==> config.mk <==
export PLATFORM = ihp-sg13g2
export DESIGN_NAME = riscv_if_flat
export DESIGN_NICKNAME = d
export VERILOG_FILES = /design/src/rtl/riscv_if_if.sv /design/src/rtl/riscv_if.sv /design/src/flat_wrapper.sv
export SDC_FILE = /design/constraint.sdc
export NUM_CORES = 1
export LEC_CHECK = 0
export ABC_AREA = 1
export BUFFER_PORTS_ARGS = -buffer_cell sg13g2_buf_4
export CAP_MARGIN = 10
export CORE_MARGIN = 25
export CORE_UTILIZATION = 50
export CTS_BUF_LIST = sg13g2_buf_4 sg13g2_buf_8 sg13g2_buf_16
export DETAILED_ROUTE_END_ITERATION = 8
export PLACE_DENSITY = 0.73
export SLEW_MARGIN = 20
export SYNTH_ARGS = -nofsm -noshare
export SYNTH_HDL_FRONTEND = slang
export SYNTH_SLANG_ARGS = --single-unit
==> constraint.sdc <==
create_clock -name clk -period 4.4 [get_ports clk]
set_clock_uncertainty 0.05 [all_clocks]
set_input_delay 0.88 -clock clk [delete_from_list [all_inputs] [get_ports clk]]
set_output_delay 0.88 -clock clk [all_outputs]
set_load 0.01 [all_outputs]
==> src/rtl/riscv_if_if.sv <==
// Instruction-memory read bus: the fetch stage is the master, instruction memory the slave.
interface riscv_if_if;
  logic        mem_req;
  logic [31:0] mem_addr;
  logic        mem_gnt;
  logic        mem_rvalid;
  logic [31:0] mem_rdata;
  logic        mem_err;

  modport master (
    output mem_req, mem_addr,
    input  mem_gnt, mem_rvalid, mem_rdata, mem_err
  );

  modport slave (
    input  mem_req, mem_addr,
    output mem_gnt, mem_rvalid, mem_rdata, mem_err
  );
endinterface

==> src/rtl/riscv_if.sv <==
// Instruction fetch stage: one outstanding word read, a 2-entry instruction buffer
// feeding decode over valid/ready, redirect flush and fetch-fault reporting.
module riscv_if #(
  parameter logic [31:0] RESET_PC = 32'h0000_0000,
  parameter logic [31:0] NOP      = 32'h0000_0013
) (
  input  logic              clk,
  input  logic              rst,
  riscv_if_if.master        mem,
  input  logic              redirect,
  input  logic [31:0]       redirect_pc,
  output logic              id_valid,
  input  logic              id_ready,
  output logic [31:0]       instruction,
  output logic [31:0]       pc,
  output logic              exception
);

  typedef enum logic [1:0] {REQ, WAIT, HALT, DROP} state_e;

  typedef struct packed {
    logic [31:0] instr;
    logic [31:0] pc;
    logic        exc;
  } entry_t;

  localparam entry_t EMPTY = '{instr: NOP, pc: 32'h0, exc: 1'b0};

  state_e      state_q, state_d;
  logic [31:0] fetch_pc_q, fetch_pc_d;
  logic [1:0]  count_q, count_d;
  entry_t      head_q, head_d;
  entry_t      tail_q, tail_d;
  logic        mem_req_q, mem_req_d;
  logic [31:0] mem_addr_q, mem_addr_d;
  logic        id_valid_q, id_valid_d;

  logic        push;
  logic        pop;
  entry_t      push_entry;
  logic        in_flight;

  // A request is owed a response if it was granted this cycle or is still waiting.
  assign in_flight = (state_q == DROP)
                   || (state_q == WAIT && !mem.mem_rvalid)
                   || (state_q == REQ && mem_req_q && mem.mem_gnt);

  always_comb begin
    // NOTE: every signal gets a default first so no path leaves it unassigned (no latch).
    state_d    = state_q;
    fetch_pc_d = fetch_pc_q;
    push       = 1'b0;
    push_entry = EMPTY;
    pop        = id_valid_q & id_ready;
    head_d     = head_q;
    tail_d     = tail_q;
    count_d    = count_q;

    case (state_q)
      REQ: begin
        if (fetch_pc_q[1:0] != 2'b00) begin
          // Misaligned target: report it as a buffered fault instead of fetching.
          if (count_q != 2'd2) begin
            push       = 1'b1;
            push_entry = '{instr: NOP, pc: fetch_pc_q, exc: 1'b1};
            state_d    = HALT;
          end
        end else if (mem_req_q && mem.mem_gnt) begin
          state_d = WAIT;
        end
      end
      WAIT: begin
        if (mem.mem_rvalid) begin
          push       = 1'b1;
          push_entry = '{instr: mem.mem_rdata, pc: fetch_pc_q, exc: mem.mem_err};
          if (mem.mem_err) begin
            state_d = HALT;
          end else begin
            fetch_pc_d = fetch_pc_q + 32'd4;
            state_d    = REQ;
          end
        end
      end
      DROP: begin
        if (mem.mem_rvalid) state_d = REQ;
      end
      default: ;
    endcase

    if (redirect) begin
      fetch_pc_d = redirect_pc;
      count_d    = 2'd0;
      head_d     = EMPTY;
      state_d    = in_flight ? DROP : REQ;
    end else begin
      case ({push, pop})
        2'b10: begin
          if (count_q == 2'd0) head_d = push_entry;
          else                 tail_d = push_entry;
          count_d = count_q + 2'd1;
        end
        2'b01: begin
          head_d  = (count_q == 2'd2) ? tail_q : EMPTY;
          count_d = count_q - 2'd1;
        end
        2'b11: begin
          if (count_q == 2'd2) begin
            head_d = tail_q;
            tail_d = push_entry;
          end else begin
            head_d = push_entry;
          end
        end
        default: ;
      endcase
    end

    // Bus outputs are registered, so they are computed from the next-cycle view.
    mem_req_d  = (state_d == REQ) && (count_d != 2'd2) && (fetch_pc_d[1:0] == 2'b00);
    mem_addr_d = fetch_pc_d;
    id_valid_d = (count_d != 2'd0);
  end

  always_ff @(posedge clk or negedge rst) begin
    if (!rst) begin
      state_q    <= REQ;
      fetch_pc_q <= RESET_PC;
      count_q    <= 2'd0;
      head_q     <= EMPTY;
      tail_q     <= EMPTY;
      mem_req_q  <= 1'b0;
      mem_addr_q <= RESET_PC;
      id_valid_q <= 1'b0;
    end else begin
      // NOTE: non-blocking assignments so every flop samples pre-edge values.
      state_q    <= state_d;
      fetch_pc_q <= fetch_pc_d;
      count_q    <= count_d;
      head_q     <= head_d;
      tail_q     <= tail_d;
      mem_req_q  <= mem_req_d;
      mem_addr_q <= mem_addr_d;
      id_valid_q <= id_valid_d;
    end
  end

  assign mem.mem_req  = mem_req_q;
  assign mem.mem_addr = mem_addr_q;
  assign id_valid     = id_valid_q;
  assign instruction  = head_q.instr;
  assign pc           = head_q.pc;
  assign exception    = head_q.exc;

endmodule

==> src/flat_wrapper.sv <==
// flat-port wrapper written by rule: the top's interface ports become plain ports
module riscv_if_flat 
#(
  parameter logic [31:0] RESET_PC = 32'h0000_0000,
  parameter logic [31:0] NOP      = 32'h0000_0013
)
  (clk, rst, redirect, redirect_pc, id_valid, id_ready, instruction, pc, exception, mem_mem_req, mem_mem_addr, mem_mem_gnt, mem_mem_rvalid, mem_mem_rdata, mem_mem_err);
  riscv_if_if mem_i ();
  input  logic clk;
  input  logic rst;
  input  logic redirect;
  input  logic [31:0] redirect_pc;
  output logic id_valid;
  input  logic id_ready;
  output logic [31:0] instruction;
  output logic [31:0] pc;
  output logic exception;
  output wire logic [$bits(mem_i.mem_req)-1:0] mem_mem_req;
  output wire logic [$bits(mem_i.mem_addr)-1:0] mem_mem_addr;
  input wire logic [$bits(mem_i.mem_gnt)-1:0] mem_mem_gnt;
  input wire logic [$bits(mem_i.mem_rvalid)-1:0] mem_mem_rvalid;
  input wire logic [$bits(mem_i.mem_rdata)-1:0] mem_mem_rdata;
  input wire logic [$bits(mem_i.mem_err)-1:0] mem_mem_err;
  assign mem_mem_req = mem_i.mem_req;
  assign mem_mem_addr = mem_i.mem_addr;
  assign mem_i.mem_gnt = mem_mem_gnt;
  assign mem_i.mem_rvalid = mem_mem_rvalid;
  assign mem_i.mem_rdata = mem_mem_rdata;
  assign mem_i.mem_err = mem_mem_err;
  riscv_if #(.RESET_PC(RESET_PC), .NOP(NOP)) u_core (.clk(clk), .rst(rst), .mem(mem_i), .redirect(redirect), .redirect_pc(redirect_pc), .id_valid(id_valid), .id_ready(id_ready), .instruction(instruction), .pc(pc), .exception(exception));
endmodule
==> results.tsv, run 1 <==
metric	value	unit
status	finished, violations left	
failing checks	max-fanout violations	
Slew headroom	85.8	%
number of I/O pins	170	
Bufs and invs on worst path	5	
placed standard-cell area	17300	sq um
fill cell count	1350	
die span in x	220	um
CP max stage delay	320	ps
WP data arrival	2620	ps
final net count	1221	
max-fanout violation count	1	
crit path cell chain	buf_4 -> nand2_1 -> nor2_1 -> buf_1 -> inv_1 -> nor2_1 -> inv_1 -> nor2_1 -> buf_1 -> a21o_1 -> nand2_1 -> nand2_1	
FP Rows	44	
Final period util	55.1	%
CTS tree	done	
largest net degree at the start of global routing	17	
TritonCTS Buffers	49	
final hold viol count	0	
Metal2 Use GR	21.0	%
total power draw	5.30	mW
port bufs	169	
first-pass GRT wire length	49300	um
CTS max path bufs	3	
worst hold path class	reg -> reg	
worst endpoint required time	4590	ps
ant diodes	0	
Initial Util	51.4	%
Crit-path slowest cell	nor2_1	
area grow syn2layout	29.9	%
cell count after synthesis	885	
Syn Nets	956	
post-synthesis sequential area ratio	56.9	%
post-CTS sizing	0	
chip height	220	um
top cell type by total area after synthesis	dfrbpq_1	
num tapcells	0	
vias in the first global route	7238	
max_cap viols	0	
core area	28200	sq um
Post-CTS Setup Inserts	0	
worst-skew pair later-pin latency	370	ps
drt pass-1 iters	5	
H-tree depth	5	
Synth area leaders	dfrbpq_1 (57%), o21ai_1 (9.0%), nand2_1 (6.7%)	
critical path class	in -> reg	
fmax	412	MHz
clk sink count	168	
Worst IR Drop VDD	0.00321	V
Pins Over Slew Limit	0	
DRC errors left	0	
DR vias	6837	
grt Metal4 use	0	%
die area	48500	sq um
crit start category	input pin	
Metal3 Use GR	14.8	%
Overflow after GRT	0	
Routed Antenna Nets	0	
Clock transition at path regs	30	ps
shortest period the worst path allows	2430	ps
antenna violations before repair	0	
setup TNS	0	ps
fin cells	1156	
Syn Area/Cell	16.4	sq um
Routed wire per std cell	27.4	um
clk root buf	buf_8	
layout cell share with drive strength beyond 1	20.0	%
routability congestion estimate	0.561	
1st-iter DRT viols	366	
Post-DP HPWL	25300	um
Worst Max-Slew Pin Slew	355	ps
Placed Cells	1099	
final setup fails	0	
Routed WL	31700	um
Crit. End Element	flop	
Final Cell Area	18800	sq um
GRT busiest layer	Metal2	
post-synth top area share	56.9	%
synthesized cell area	14500	sq um
register bit count reported by yosys	168	
YS warnings	1	
unrepaired setup endpoints after global routing	no	
worst-path fanout max	8	
CP top delay family	simple AND/OR/NAND/NOR gates	
GR Util All Layers	8.82	%
CTS Hold Bufs	0	
count of cell types in the netlist	25	
pwr dens	282	nW/um^2
Lkg Pwr	734	nW
Vias/cell	5.91	
## area by class of cell
cell class | instances | area, sq um | area share, %
flip-flops and latches | 168 | 8230 | 43.8
multi-input cells | 566 | 5320 | 28.3
repair buffers | 269 | 3180 | 16.9
clock buffers | 49 | 1500 | 8.00
inverters | 96 | 526 | 2.80
clock inverters | 8 | 43.5 | 0.232
## cell usage in the layout, fill, tap and decap left out, drive strengths merged, types with 26 or more instances in the layout
cell    instances
mux2           31
o21ai         144
nor2b          31
inv           104
dfrbpq        168
nand3          55
nor2           32
a22oi          46
a21oi          26
nand2b         33
nand2         139
buf           318
## metrics by stage
stage	utilization [%]	hold WS [ps]	setup slack, ps
floorplan	-	216	2050
global route	66.7	251	1740
global placement	61.2	225	1700
finish	66.7	235	1970
detailed placement	61.2	229	1630
CTS	66.7	238	1980
## cells by family after synthesis
group	after synthesis	synth area share (%)
AO/OA/AOI/OAI	222	14.7
XOR/XNOR	5	0.501
flip-flops	168	56.9
multiplexers	31	3.89
AND/OR/NAND/NOR	308	17.7
buffers and inverters	151	6.41
## worst reg2reg max path: stages, from the launching register on
cell and delay (ps):
dfrbpq_1 240, inv_2 70, nor3_2 120, nand4_1 240, nor3_2 180, nand4_1 230, nor3_2 140, nand4_1 280
nor3_2 200, nand2_2 90, nor2b_1 130, nand2_2 80, nand2_1 50, nand2_1 50, nand2_1 50, nand2_1 50
## where the power goes
| part | total [mW] | internal [mW] | switching, mW |
|---|---|---|---|
| combinational | 1.02 | 0.458 | 0.560 |
| clock | 1.58 | 1.08 | 0.493 |
| sequential | 2.70 | 2.57 | 0.132 |
## flip-flops by register name, summed over array words and instances, names as in the netlist
signal	flops
u_core.mem.mem_req	1
u_core.id_valid	1
u_core.pc	32
u_core.state_q	2
u_core.fetch_pc_q	32
u_core.exception	1
u_core.tail_q	65
u_core.instruction	32
u_core.count_q	2
## cell usage after synthesis (all sizes together)
master,count
nor3,7
nand3,55
nand2b,33
a21oi,26
nor2,32
dfrbpq,168
mux2,31
o21ai,144
nand2,139
or2,1
buf,55
xnor2,5
a21o,4
a221oi,2
nand3b,2
nand4,7
a22oi,46
nor4,1
inv,96
nor2b,31
## per-layer routing
metal / up-vias / routed length, um
Metal1: 3624 / -
Metal5: - / 11
Metal2: 3113 / 16100
Metal3: 98 / 15100
Metal4: 2 / 520
## final timing paths
check / start / to / slack (ps) / cells past startpoint
min in group asynchronous: rst / u_core.fetch_pc_q[23] / 680 / 1
worst max register to register: u_core.fetch_pc_q[5] / u_core.fetch_pc_q[29] / 2020 / 15
worst min register to register: u_core.tail_q[20] / u_core.tail_q[20] / 240 / 2
max in group asynchronous: rst / u_core.count_q[0] / 2550 / 6
worst min-delay path: u_core.tail_q[20] / u_core.tail_q[20] / 240 / 2
worst max-delay path: mem_mem_rvalid / u_core.fetch_pc_q[29] / 1970 / 12
No activity file was read; power rests on OpenSTA's default activity.
==> run 2: changes to the inputs <==
Clock period 4.4 ns to 2.44 ns, I/O delays scaled along.
==> results.tsv, run 2 (synthesis results as in run 1) <==
metric	value	unit
setup TNS	0	ps
CTS max path bufs	3	
Pint	7.44	mW
ant diodes	0	
DRC errors left	0	
area grow syn2layout	30.7	%
Bufs and invs on worst path	2	
shortest period the worst path allows	2230	ps
final hold viol count	0	
Lkg Pwr	722	nW
clock power share	29.7	%
Routed Antenna Nets	0	
failing checks	max-fanout violations	
CTS tree	done	
DR vias	6799	
1st-iter DRT viols	310	
Worst R2R Setup Slack	210	ps
vias in the first global route	7049	
Routed WL	32200	um
Crit. End Element	flop	
Pins Over Slew Limit	0	
final net count	1234	
HP Start	redirect_pc[10]	
max-fanout violation count	1	
largest net degree at the start of global routing	17	
num tapcells	0	
first-pass GRT wire length	49100	um
number of I/O pins	170	
Final period util	91.3	%
fmax	449	MHz
switching pwr	2.15	mW
post-CTS sizing	0	
final setup fails	0	
FP Rows	44	
core area	28200	sq um
unrepaired setup endpoints after global routing	no	
crit path cell chain	inv_2 -> nor3_2 -> nand4_1 -> nor3_2 -> nand4_1 -> nor3_2 -> nand4_1 -> buf_2 -> nor2_2 -> nand2_2 -> nor2_2 -> nand2_2 -> o21ai_1 -> nand3_1 -> nand2_1	
total power draw	9.59	mW
reg-to-reg startpoint	u_core.fetch_pc_q[5]	
crit start category	flop	
GR Util All Layers	8.83	%
Routed wire per std cell	27.5	um
layout cell share with drive strength beyond 1	20.4	%
CP max stage delay	240	ps
max_cap viols	0	
CP top delay family	simple AND/OR/NAND/NOR gates	
Slew headroom	85.0	%
Crit-path slowest cell	nand4_1	
sw frac	22.4	%
routability congestion estimate	0.561	
Hold Path Stages	3	
H-tree depth	5	
die area	48500	sq um
worst-path fanout max	4	
most flop-heavy register	u_core.tail_q	
Worst Max-Slew Pin Slew	375	ps
Overflow after GRT	0	
worst endpoint required time	2640	ps
worst r2r dst	u_core.fetch_pc_q[31]	
Logic pwr share	19.5	%
worst-skew pair later-pin latency	370	ps
clk root buf	buf_8	
status	finished, violations left	
chip height	220	um
TritonCTS Buffers	49	
Metal4 wire len	376	um
post-layout util	67.1	%
clk sink count	168	
Metal3 wire length	15300	um
port bufs	169	
Initial Util	51.4	%
sequential share of power	50.8	%
Hold Path End	u_core.fetch_pc_q[10]	
cell depth of the worst flop-to-flop path	15	
Worst IR Drop VDD	0.0142	V
drt pass-1 iters	5	
most common cell after layout, fill and taps aside	buf_4	
number of flip-flops in the largest register	65	
pwr dens	507	nW/um^2
worst hold path class	in -> reg	
Post-DP HPWL	25800	um
DRT Metal2 WL	16500	um
critical path class	reg -> reg	
Vias/cell	5.82	
WP data arrival	2420	ps
die span in x	220	um
crit path from	u_core.fetch_pc_q[5]	
worst hold slack	233	ps
commonest cells after routing, fill and taps aside	buf_4 (169), dfrbpq_1 (168), o21ai_1 (144)	
Clock transition at path regs	30	ps
antenna violations before repair	0	
run 2: cell count changes in the layout (fill, tap and decap cells not counted):
| cell | previous run | this run |
|---|---|---|
| buf_1 | 100 | 106 |
| buf_2 | 0 | 6 |
| buf_8 | 33 | 34 |
run 2: how the worst max path moves through the flow:
stage                                  end  slack [ps]  cells after the start
floorplan           u_core.instruction[11]         480                     14
global placement     u_core.fetch_pc_q[31]         320                     14
detailed placement   u_core.fetch_pc_q[31]         210                     14
CTS                  u_core.fetch_pc_q[31]         190                     14
global route         u_core.fetch_pc_q[31]          50                     15
finish               u_core.fetch_pc_q[31]         210                     15
run 2: layer usage:
metal,part of all wire [%],track usage [%]
Metal4,1.2,0
Metal2,51,20.9
Metal3,48,15.0
Metal5,0,0
run 2: power groups by stage:
| stage | combinational, mW | clock, mW | sequential (mW) |
|---|---|---|---|
| after CTS | 1.89 | 2.87 | 4.87 |
| final | 1.87 | 2.85 | 4.87 |
| after global routing | 2.08 | 2.99 | 4.93 |
| after global placement | 1.86 | 0 | 4.89 |
| after floorplan | 1.03 | 0 | 4.89 |
| after detailed placement | 1.88 | 0 | 4.90 |
run 2: tightest hold or removal path: cells and delay by family:
kind | cells | cell delay (ps)
compound gates | 1 | 50
buf+inv | 2 | 90
run 2: layout make-up:
type / count / area, sq um
fillers: 1356 / 9260
flip-flops and latches: 168 / 8230
multi-input cells: 566 / 5320
repair buffers: 282 / 3300
clock buffers: 49 / 1500
inverters: 96 / 526
clock inverters: 8 / 43.5
run 2: timing repair:
item                                    CTS  global route
endpoints found under the setup margin    0             1
hold buffers                              0             0
setup buffers                             0             1
run 2: stage by stage:
stage	std cells	instance area, sq um	setup WS (ps)
3_3_place_gp	1111	17400	323
3_5_place_dp	1111	17400	211
2_1_floorplan	885	14500	480
6_report	1169	18900	213
4_1_cts	1168	18900	187
5_1_grt	1169	18900	45.6
